## src/rtl/mips_pkg.sv

```systemverilog
// rtl/mips_pkg.sv - shared fetch-stage types, reset/exception defaults and branch target helper
package mips_pkg;

  typedef enum logic [1:0] {
    ST_BOOT = 2'd0,
    ST_RUN  = 2'd1,
    ST_HALT = 2'd2
  } fetch_state_e;

  localparam logic [31:0] DEF_RESET_VECTOR = 32'h0000_0000;
  localparam logic [31:0] DEF_EXC_VECTOR   = 32'h0000_0180;
  localparam logic [31:0] INSTR_BYTES      = 32'd4;

  // Word offset is relative to the delay-slot address (pc + 4).
  function automatic logic [31:0] branch_target(input logic [31:0] pc_plus4,
                                                input logic [15:0] offset);
    return pc_plus4 + {{14{offset[15]}}, offset, 2'b00};
  endfunction

endpackage

```

## src/rtl/fetch_pc_unit_next_pc_sel.sv

```systemverilog
// rtl/fetch_pc_unit_next_pc_sel.sv - redirect target compute and next-PC priority mux (PC_ALIGN_CHECK_EN)
module next_pc_sel
  import mips_pkg::*;
#(
  parameter logic [31:0] EXC_VECTOR = DEF_EXC_VECTOR
) (
  input  logic [31:0] pc_i,
  input  logic [31:0] pc_plus4_i,
  input  logic        accept_i,
  input  logic        branch_taken_i,
  input  logic [15:0] branch_offset_i,
  input  logic        jump_en_i,
  input  logic [25:0] jump_target_i,
  input  logic        jr_en_i,
  input  logic [31:0] jr_addr_i,
  output logic [31:0] next_pc_o,
  output logic        misalign_o,
  output logic [31:0] target_o
);

  logic redirect;

  assign redirect = jr_en_i | jump_en_i | branch_taken_i;

  always_comb begin
    target_o = branch_target(pc_plus4_i, branch_offset_i);
    if (jr_en_i) begin
      target_o = jr_addr_i;
    end else if (jump_en_i) begin
      target_o = {pc_plus4_i[31:28], jump_target_i, 2'b00};
    end
  end

`ifdef PC_ALIGN_CHECK_EN
  always_comb begin
    next_pc_o  = pc_i;
    misalign_o = 1'b0;
    if (redirect) begin
      // Only a register target can carry low address bits.
      if (target_o[1:0] != 2'b00) begin
        next_pc_o  = EXC_VECTOR;
        misalign_o = 1'b1;
      end else begin
        next_pc_o = target_o;
      end
    end else if (accept_i) begin
      next_pc_o = pc_plus4_i;
    end
  end
`else
  logic unused_exc;

  assign unused_exc = ^EXC_VECTOR;
  assign misalign_o = 1'b0;

  always_comb begin
    next_pc_o = pc_i;
    if (redirect) begin
      next_pc_o = {target_o[31:2], 2'b00};
    end else if (accept_i) begin
      next_pc_o = pc_plus4_i;
    end
  end
`endif

endmodule

```

## src/rtl/fetch_pc_unit.sv

```systemverilog
// rtl/fetch_pc_unit.sv - fetch-stage PC register, BOOT/RUN/HALT control and imem request (PC_ALIGN_CHECK_EN)
module fetch_pc_unit
  import mips_pkg::*;
#(
  parameter logic [31:0] RESET_VECTOR = DEF_RESET_VECTOR,
  parameter logic [31:0] EXC_VECTOR   = DEF_EXC_VECTOR,
  parameter int          CNT_W        = 32
) (
  input  logic             clk,
  input  logic             rst_n,
  input  logic             stall,
  input  logic             halt,
  input  logic             resume,
  input  logic             branch_taken,
  input  logic [15:0]      branch_offset,
  input  logic             jump_en,
  input  logic [25:0]      jump_target,
  input  logic             jr_en,
  input  logic [31:0]      jr_addr,
  input  logic             imem_req_ready,
  output logic             imem_req_valid,
  output logic [31:0]      pc,
  output logic [31:0]      pc_plus4,
  output logic [CNT_W-1:0] fetch_count,
  output logic             misalign_err,
  output logic [31:0]      bad_addr
);

  fetch_state_e     state_q, state_d;
  logic [31:0]      pc_q, pc_d;
  logic [CNT_W-1:0] cnt_q, cnt_d;
  logic             run;
  logic             accept;
  logic             sel_misalign;
  logic [31:0]      sel_target;

  assign run            = (state_q == ST_RUN);
  assign imem_req_valid = run & ~stall;
  assign accept         = imem_req_valid & imem_req_ready;
  assign pc             = pc_q;
  assign pc_plus4       = pc_q + INSTR_BYTES;
  assign fetch_count    = cnt_q;

  always_comb begin
    state_d = state_q;
    case (state_q)
      ST_BOOT: state_d = ST_RUN;
      ST_RUN:  if (halt) state_d = ST_HALT;
      ST_HALT: if (resume && !halt) state_d = ST_RUN;
      default: state_d = ST_BOOT;
    endcase
  end

  assign cnt_d = accept ? cnt_q + CNT_W'(1) : cnt_q;

  // Redirects are qualified by RUN here so BOOT and HALT leave the PC frozen.
  next_pc_sel #(
    .EXC_VECTOR (EXC_VECTOR)
  ) u_next_pc_sel (
    .pc_i            (pc_q),
    .pc_plus4_i      (pc_plus4),
    .accept_i        (accept),
    .branch_taken_i  (branch_taken & run),
    .branch_offset_i (branch_offset),
    .jump_en_i       (jump_en & run),
    .jump_target_i   (jump_target),
    .jr_en_i         (jr_en & run),
    .jr_addr_i       (jr_addr),
    .next_pc_o       (pc_d),
    .misalign_o      (sel_misalign),
    .target_o        (sel_target)
  );

  always_ff @(posedge clk or negedge rst_n) begin
    if (!rst_n) begin
      state_q <= ST_BOOT;
      pc_q    <= RESET_VECTOR;
      cnt_q   <= '0;
    end else begin
      state_q <= state_d;
      pc_q    <= pc_d;
      cnt_q   <= cnt_d;
    end
  end

`ifdef PC_ALIGN_CHECK_EN
  logic        misalign_q;
  logic [31:0] bad_addr_q;

  always_ff @(posedge clk or negedge rst_n) begin
    if (!rst_n) begin
      misalign_q <= 1'b0;
      bad_addr_q <= '0;
    end else begin
      misalign_q <= sel_misalign;
      if (sel_misalign) begin
        bad_addr_q <= sel_target;
      end
    end
  end

  assign misalign_err = misalign_q;
  assign bad_addr     = bad_addr_q;
`else
  logic unused_sel;

  assign unused_sel   = ^{sel_misalign, sel_target};
  assign misalign_err = 1'b0;
  assign bad_addr     = '0;
`endif

endmodule

```

## config.mk

```make
export PLATFORM = ihp-sg13g2
export DESIGN_NAME = fetch_pc_unit
export DESIGN_NICKNAME = d
export VERILOG_FILES = /design/src/rtl/mips_pkg.sv /design/src/rtl/fetch_pc_unit_next_pc_sel.sv /design/src/rtl/fetch_pc_unit.sv
export SDC_FILE = /design/constraint.sdc
export NUM_CORES = 1
export LEC_CHECK = 0
export BUFFER_PORTS_ARGS = -buffer_cell sg13g2_buf_2
export CAP_MARGIN = 40
export CORE_AREA = 30 30 252 255
export CTS_BUF_LIST = sg13g2_buf_8
export DETAILED_ROUTE_END_ITERATION = 16
export DIE_AREA = 0 0 282 285
export PLACE_DENSITY_LB_ADDON = 0.3
export SLEW_MARGIN = 20
export SYNTH_ARGS = -nofsm -noshare
export SYNTH_HDL_FRONTEND = slang
export SYNTH_SLANG_ARGS = --single-unit
```

## constraint.sdc

```tcl
create_clock -name clk -period 2.7 [get_ports clk]
set_input_delay 0.405 -clock clk [delete_from_list [all_inputs] [get_ports clk]]
set_output_delay 0.405 -clock clk [all_outputs]
set_load 0.02 [all_outputs]
```

**After elaboration in Yosys (flattened, before gate mapping)**

Cells that the tools add are included.

- Register bits: 66
- Input bits: 83

- Add/subtract/negate cells: 3
- Equality and inequality tests: 4
- Multiplexer cells: 7
- Bitwise logic cells: 8
- Reduce and logical (&&, ||, !) cells: 5

Operators by type and width:

| operator | number |
|---|---|
| $mux W32 | 4 |
| $add A32 B1 Y32 const B | 1 |
| $add A32 B3 Y32 const B | 1 |
| $add A32 B32 Y32 | 1 |
| $pmux W2 S3 | 1 |
| $and A1 B1 Y1 | 5 |
| $mux W2 | 2 |
| $ne A2 B2 Y1 const B | 2 |
| $eq A2 B1 Y1 const B | 1 |
| $eq A2 B2 Y1 const B | 1 |
| $logic_not A2 Y1 | 1 |
| $or A1 B1 Y1 | 2 |
| $reduce_and A2 Y1 | 1 |
| $reduce_bool A2 Y1 | 1 |
| $logic_and A1 B1 Y1 | 1 |
| $logic_not A1 Y1 | 1 |
| $not A1 Y1 | 1 |

**Longest topological paths before layout**

Gate-level depths: netlist (run 1).

- Word-level depth: 5
- Gate-level depth with buffers: 16
- Gate-level depth less buffers: 12

**Hierarchy**

From an unflattened synthesis (run 1), not the netlist that was laid out.

- Cell total of the unflattened synthesis: 826
- Area total of the unflattened synthesis: 11036.4 µm²

By module, submodules not included:

| module | times used | cells an instance | area an instance (µm²) | sequential area each (µm²) |
|---|---|---|---|---|
| next_pc_sel | 1 | 550 | 5611.4 | 0.0 |
| fetch_pc_unit | 1 | 276 | 5425.1 | 3233.3 |

**Worst setup path after synthesis (run 1)**

OpenSTA, ideal clock, no wires.

- Path kind: register to register
- Start point: register pc_q[7] (netlist: pc[7])
- End point: register pc_q[31] (netlist: pc[31])
- Data arrival time: 2.169 ns
- Data required time: 2.576 ns
- Setup slack: 0.407 ns
- Cell stages (with the launch flop): 16
- Buffers on the path: 4
- Cells stage by stage: dfrbpq_1 -> buf_8 -> nand3_1 -> buf_4 -> or3_1 -> buf_4 -> xnor2_1 -> a21o_1 -> nand4_1 -> a21o_2 -> a221oi_1 -> buf_2 -> and2_1 -> a22oi_1 -> and4_1 -> or4_1

- Cells in the longest elaborated chain, start to end: 5
- Elaborated cells between the ends (all ways): 6
- Those cells by class: add/sub (2); mux (4)

Ends and longest elaborated chain:

| element | RTL line | RTL |
|---|---|---|
| start, declared | fetch_pc_unit.sv:30 | `logic [31:0] pc_q, pc_d;` |
| start signal, assigned | fetch_pc_unit.sv:81 | `pc_q <= pc_d;` |
| $add A32 B3 Y32 | fetch_pc_unit.sv:41 | `assign pc_plus4 = pc_q + INSTR_BYTES;` |
| net pc_plus4[11] | fetch_pc_unit.sv:23 | `output logic [31:0] pc_plus4,` |
| $add A32 B32 Y32 | mips_pkg.sv:17 | `return pc_plus4 + {{14{offset[15]}}, offset, 2'b00};` |
| $mux W32 | fetch_pc_unit_next_pc_sel.sv:29 | `end else if (jump_en_i) begin` |
| $mux W32 | fetch_pc_unit_next_pc_sel.sv:27 | `if (jr_en_i) begin` |
| $mux W32 | fetch_pc_unit_next_pc_sel.sv:58 | `if (redirect) begin` |

The timed path passes the listed nets, and every way through them passes these cells. The select of a mux whose other input is x is not followed.
A chain may end at the register's enable or synchronous reset.

**Worst setup path in the final report (run 1)**

- Start point: register pc_q[13] (netlist: pc[13])
- End point: output pc_plus4[31]

- Cells in the longest elaborated chain, start to end: 1

Ends and longest elaborated chain:

| element | RTL line |
|---|---|
| $add A32 B3 Y32 | fetch_pc_unit.sv:41 |
| end, declared | fetch_pc_unit.sv:23 |

No other way between the ends.

==> results of run 1 <==
-- cell usage in the layout (no fill, tap or decap), types with 17 or more instances in the layout --
cell	synthesis	final
nand3_1	32	32
and2_1	30	30
xor2_1	29	29
tielo	1	37
nor3_1	29	28
nand2b_1	26	26
dfrbpq_1	64	64
nand2_1	89	89
a221oi_1	33	33
buf_8	7	17
nand4_1	24	24
xnor2_1	71	71
buf_1	95	92
a21oi_1	62	62
buf_2	16	181
o21ai_1	79	79
a22oi_1	25	25
inv_1	40	40
nor2_1	89	89
-- repair_timing --
action | 4_1_cts | 5_1_grt
gates resized for setup | 0 | 2
endpoints found under the setup margin | 3 | 10
gates cloned | 0 | 0
pin swaps | 2 | 3
setup buffers | 3 | 9
-- path summary, 6_finish.rpt --
kind / from / to / cells past startpoint
worst max register to register: pc[3] / pc[31] / 14
worst min-delay path: fetch_count[27] / fetch_count[27] / 1
min in group asynchronous: rst_n / fetch_count[30] / 1
worst max-delay path: pc[13] / pc_plus4[31] / 9
worst min register to register: fetch_count[27] / fetch_count[27] / 1
max in group asynchronous: rst_n / fetch_count[11] / 4
-- metal layers --
metal | vias up | global-route usage, %
Metal2 | 3393 | 15.26
Metal4 | 0 | 0.04807
Metal5 | - | 0
Metal3 | 184 | 11.58
Metal1 | 3695 | -
-- sequential cells by signal, indices dropped and copies added, names as in the netlist --
signal / count
fetch_count: 32
state_q: 2
pc: 30
-- kinds of logic after synthesis --
logic type                after synthesis  share of synthesized area, %
other                                   1                       0.05985
muxes                                  13                         1.945
xor gates and xnor gates              100                         11.97
DFF                                    64                         25.85
and+or+nand+nor                       401                         30.28
buffers and inverters                 173                         11.66
AOI/OAI and AO/OA                     213                         18.23
-- cell type report --
cell class	count	area [sq um]	area share, %
repair buffers	275	2339	16.75
inverters	43	239.5	1.715
multi-input cells	727	7579	54.28
flip-flops and latches	64	3135	22.46
clock buffers	17	401.0	2.872
tie cells	37	268.5	1.923
-- power breakdown --
part | total, mW | switching [mW] | internal, mW
combinational | 3.81 | 2.44 | 1.37
clock | 0.744 | 0.285 | 0.457
sequential | 1.88 | 0.206 | 1.67
total | 6.43 | 2.93 | 3.49
-- worst register-to-register path: cells and delay by family (launching register included) --
family                 cells  stage delay [ns]
AND/OR/NAND/NOR            7             1.17
buffers and inverters      4             0.61
flip-flops                 1             0.23
AO/OA/AOI/OAI              3             0.39
-- metrics by stage --
step | utilization [%] | power, mW | setup WS (ns) | instances | cell area, sq um
finish | 28.23 | 6.432 | 0.1872 | 1163 | 13960
global route | 28.23 | 6.906 | 0.005388 | 1163 | 13960
CTS | 28.06 | 6.457 | 0.02924 | 1154 | 13880
detailed placement | 27.19 | 5.683 | 0.1893 | 1134 | 13450
global placement | 27.19 | 5.657 | 0.2104 | 1134 | 13450
floorplan | - | 4.475 | 0.4068 | 1001 | 12390
==> results.json, run 1 <==
{
  "maxCapViolations": 0,
  "viasPerCell": 6.253,
  "crit_type": "flip-flop to output port",
  "failed_checks": "fanout limit",
  "h-tree-depth": 4,
  "hold_viol": 0,
  "clockBufferDepth": 2,
  "dr_wl_metal3_mm": 20.34,
  "clock.fmax_ghz": 0.3980,
  "synth-seq-cells": 64,
  "gp_congestion": 0.5695,
  "antenna_cells": 0,
  "grt_pass1_wl_mm": 58.38,
  "p_leak_nw": 2259,
  "outcome": "finished, violations left",
  "cts_tree": "done",
  "fin_worst_hold_slack_ns": 0.2853,
  "ioPinCount": 213,
  "min_period_ns": 2.513,
  "fp.dieH_um": 285,
  "route.detailed.drc": 0,
  "holdCritPathClass": "flip-flop to flip-flop",
  "clk_pin_slew_worst_paths_ns": 0.03,
  "synth_most_common_cell": "buf_1",
  "clock-sinks": 64,
  "fin_setup_tns_ns": 0,
  "finalSetupViolations": 0,
  "syn_area_per_cell_sq_um": 12.57,
  "fin_worst_skew_ns": 0.009994,
  "highest_layer": "Metal4",
  "p_per_area_nw_per_um2": 460.7,
  "die_area_sq_um": 80370,
  "grt_pass1_vias": 7281,
  "slew_headroom_pct": 77.77,
  "yosysUniqueCellTypes": 37,
  "slew_viol_final": 0,
  "hpwlAfterDp_mm": 35.55,
  "portBuffers": 173,
  "postCtsHoldBufs": 0,
  "worstMarginPinSlew_ns": 0.5573,
  "synth_top_cell_area_share_pct": 25.85,
  "drt-initial-drc-count": 458,
  "cp_top_family": "simple AND/OR/NAND/NOR gates",
  "crit_buf_inv": 2,
  "fill_cells": 3488,
  "antenna_found_initial": 0,
  "wl_metal4_mm": 1.248,
  "core-area_sq_um": 49460,
  "crit_top_cell": "nand3_1",
  "worst_path_largest_cell_delay_ns": 0.31,
  "rsz0062_at_grt": "false",
  "clockRootBuffer": "buf_8",
  "initial_core_util_pct": 24.52,
  "wl_per_cell_um": 35.97,
  "grt_start_max_net_pins": 17,
  "worst-path-max-fanout": 7,
  "well_tap_count": 0,
  "firstDrtPassIters": 5,
  "metal2_length_mm": 20.24,
  "syn_to_final_growth_pct": 15.13,
  "arrival_ns": 2.11,
  "synthCells": 965,
  "drive_gt1_share_pct": 18.92,
  "endpoint_kind": "output port",
  "synthFlopType": "dfrbpq_1",
  "synthTopCellsByArea": "dfrbpq_1 26%, xnor2_1 8.5%, o21ai_1 5.9%",
  "rrSetupSlack_ns": 0.19,
  "ys_top_cells_by_count": "95 x buf_1, 89 x nand2_1, 89 x nor2_1",
  "vias": 7272,
  "rows": 59,
  "setup.worst_path.start_class": "flip-flop",
  "peakVddDrop_v": 0.04564,
  "slowest_stage": "nand3_1",
  "ant_nets": 0,
  "clk_latency_ns": 0.24,
  "chipWidth_um": 282,
  "nets": 1248,
  "ys_warn_count": 1,
  "synthesis.area_sq_um": 12130,
  "drv_fanout": 1,
  "worstPathRequired_ns": 2.30,
  "path_cells": "nand3_1 -> nor3_2 -> nand4_1 -> nor2_2 -> nand3_1 -> buf_4 -> nor2_1 -> xor2_1 -> buf_2",
  "wirelength_mm": 41.83,
  "numCtsBuffers": 17,
  "grt-ovfl-total": 0,
  "gr-usage-all-layers_pct": 6.634,
  "synth_largest_area_cell": "dfrbpq_1",
  "post-route-period-util_pct": 93.07,
  "yosysSeqAreaShare_pct": 25.85
}
No activity file was read; power rests on OpenSTA's default activity.
==> run 2: changes to the inputs <==
- CELL_PAD_IN_SITES_DETAIL_PLACEMENT: default -> 1
- CELL_PAD_IN_SITES_GLOBAL_PLACEMENT: default -> 1
==> run 2 against run 1 <==
Effect of this change: the run still ends with fanout limit unresolved; clock power rose by 3.9%; sequential share of layout area fell by 0.13 points; count of clock-buffer cells in the layout did not move; sequential cell count did not move; critical path type is now flip-flop to flip-flop.
==> results.json, run 2 (synthesized netlist as in run 1, its figures left out) <==
{
  "crit_type": "flip-flop to flip-flop",
  "worstPathRequired_ns": 2.78,
  "nets": 1256,
  "syn_to_final_growth_pct": 15.78,
  "ioPinCount": 213,
  "arrival_ns": 2.56,
  "fin_worst_skew_ns": 0.009063,
  "wl_per_cell_um": 38.44,
  "clock-sinks": 64,
  "drt-initial-drc-count": 315,
  "clockBufferDepth": 2,
  "metal2_length_mm": 22.94,
  "maxCapViolations": 0,
  "worst-path-max-fanout": 8,
  "wl_metal4_um": 719,
  "slew_viol_final": 0,
  "switching_share_pct": 46.38,
  "power.switching_mw": 3.046,
  "h-tree-depth": 4,
  "pwr-share-seq_pct": 29.3,
  "viasPerCell": 6.236,
  "finalSetupViolations": 0,
  "path_cells": "nand3_1 -> buf_8 -> buf_1 -> nor4_2 -> a221oi_1 -> nand3_1 -> nand4_1 -> buf_2 -> buf_1 -> nor3_1 -> a221oi_1 -> buf_2 -> o21ai_1 -> a21oi_1 -> xor2_1 -> a221oi_1",
  "comb_power_share_pct": 59.0,
  "antenna_cells": 0,
  "wirelength_mm": 45.01,
  "die_area_sq_um": 80370,
  "vias": 7302,
  "dpl_cell_area_sq_um": 13520,
  "slew_headroom_pct": 80.07,
  "worst_path_largest_cell_delay_ns": 0.27,
  "numCtsBuffers": 17,
  "post-route-period-util_pct": 91.79,
  "postCtsHoldBufs": 0,
  "fin_setup_tns_ns": 0,
  "fill_cells": 3837,
  "holdCritPathClass": "flip-flop to flip-flop",
  "well_tap_count": 0,
  "chipWidth_um": 282,
  "firstDrtPassIters": 5,
  "core-area_sq_um": 49460,
  "clockRootBuffer": "buf_8",
  "peakVddDrop_v": 0.009881,
  "cts_tree": "done",
  "gp_congestion": 0.5560,
  "mostFrequentLayoutCell": "buf_2",
  "p_leak_nw": 2154,
  "clock.fmax_ghz": 0.4035,
  "crit_buf_inv": 5,
  "fin_worst_hold_slack_ns": 0.2815,
  "outcome": "finished, violations left",
  "crit_top_cell": "a221oi_1",
  "fin_area_sq_um": 14040,
  "clk_pin_slew_worst_paths_ns": 0.03,
  "gr-usage-all-layers_pct": 7.105,
  "power.internal_mw": 3.519,
  "ant_nets": 0,
  "initial_core_util_pct": 24.52,
  "drv_fanout": 1,
  "clk_latency_ns": 0.23,
  "worstMarginPinSlew_ns": 0.4997,
  "grt_pass1_wl_mm": 63.04,
  "hpwlAfterDp_mm": 37.65,
  "antenna_found_initial": 0,
  "slowest_stage": "dfrbpq_1",
  "rsz0062_at_grt": "false",
  "setup.worst_path.start_class": "flip-flop",
  "route.detailed.drc": 0,
  "portBuffers": 173,
  "cp_top_family": "simple AND/OR/NAND/NOR gates",
  "min_period_ns": 2.478,
  "grt_start_max_net_pins": 17,
  "rows": 59,
  "hold_viol": 0,
  "grt_pass1_vias": 7708,
  "mostFrequentLayoutCells": "180 x buf_2, 99 x buf_1, 89 x nand2_1, 89 x nor2_1, 79 x o21ai_1",
  "dr_wl_metal3_mm": 21.32,
  "largest_reg_flops": 32,
  "endpoint_kind": "flip-flop",
  "p_per_area_nw_per_um2": 467.7,
  "clkPwrFrac_pct": 11.8,
  "drive_gt1_share_pct": 18.87,
  "fp.dieH_um": 285,
  "failed_checks": "fanout limit",
  "grt-ovfl-total": 0
}
==> run 2: cell count changes in the layout (fill, tap and decap cells not counted), sizes merged <==
cell and delta:
buf +8
==> run 2: area by class of cell <==
type	count	area (sq um)	area share, %
Clock buffer	17	401.0	2.856
Sequential cell	64	3135	22.33
Inverter	43	239.5	1.706
Tie cell	37	268.5	1.912
Multi-Input combinational cell	727	7579	53.97
Timing Repair Buffer	283	2419	17.22
==> run 2: through the flow <==
step	cells	setup WS [ns]	power, mW	utilization [%]
detailed placement	1142	0.08076	5.793	27.34
floorplan	1001	0.4068	4.475	-
global placement	1142	0.1225	5.758	27.34
finish	1171	0.2215	6.567	28.39
CTS	1162	0.08307	6.599	28.21
global route	1171	0.01965	7.058	28.39
==> run 2: path summary, 6_finish.rpt <==
check | start | end | slack [ns] | cells after the start
max in group asynchronous | rst_n | pc[16] | 1.55 | 3
setup reg to reg | pc[2] | pc[29] | 0.22 | 16
hold / removal | fetch_count[31] | fetch_count[31] | 0.28 | 1
setup / recovery | pc[2] | pc[29] | 0.22 | 16
min in group asynchronous | rst_n | fetch_count[27] | 0.43 | 1
hold reg to reg | fetch_count[31] | fetch_count[31] | 0.28 | 1
==> run 2: power by group through the flow <==
stage                     clock network (mW)  registers [mW]  logic [mW]
after global routing                   0.827            1.95        4.28
after floorplan                            0            1.93        2.54
after global placement                     0            1.93        3.83
after CTS                              0.789            1.92        3.89
after detailed placement                   0            1.93        3.86
final                                  0.773            1.92        3.87
==> run 2: worst register-to-register path, stage by stage (launching register included) <==
cell	delay, ns
dfrbpq_1	0.27
nand3_1	0.16
buf_8	0.12
buf_1	0.12
nor4_2	0.26
a221oi_1	0.17
nand3_1	0.08
nand4_1	0.12
buf_2	0.16
buf_1	0.10
nor3_1	0.10
a221oi_1	0.09
buf_2	0.12
o21ai_1	0.10
a21oi_1	0.10
xor2_1	0.11
a221oi_1	0.13
==> run 2: timing repair <==
| action | in CTS | in global routing |
|---|---|---|
| setup buffers | 3 | 9 |
| endpoints found under the setup margin | 2 | 9 |
| pin swaps | 2 | 3 |
| gates resized for setup | 0 | 1 |
==> run 2: routing by layer <==
| layer | part of all wire [%] | track usage [%] | vias up |
|---|---|---|---|
| Metal1 | - | - | 3703 |
| Metal2 | 51 | 16.65 | 3495 |
| Metal3 | 47 | 12.20 | 101 |
| Metal4 | 1.6 | 0.02136 | 3 |
| Metal5 | 0.058 | 0 | - |
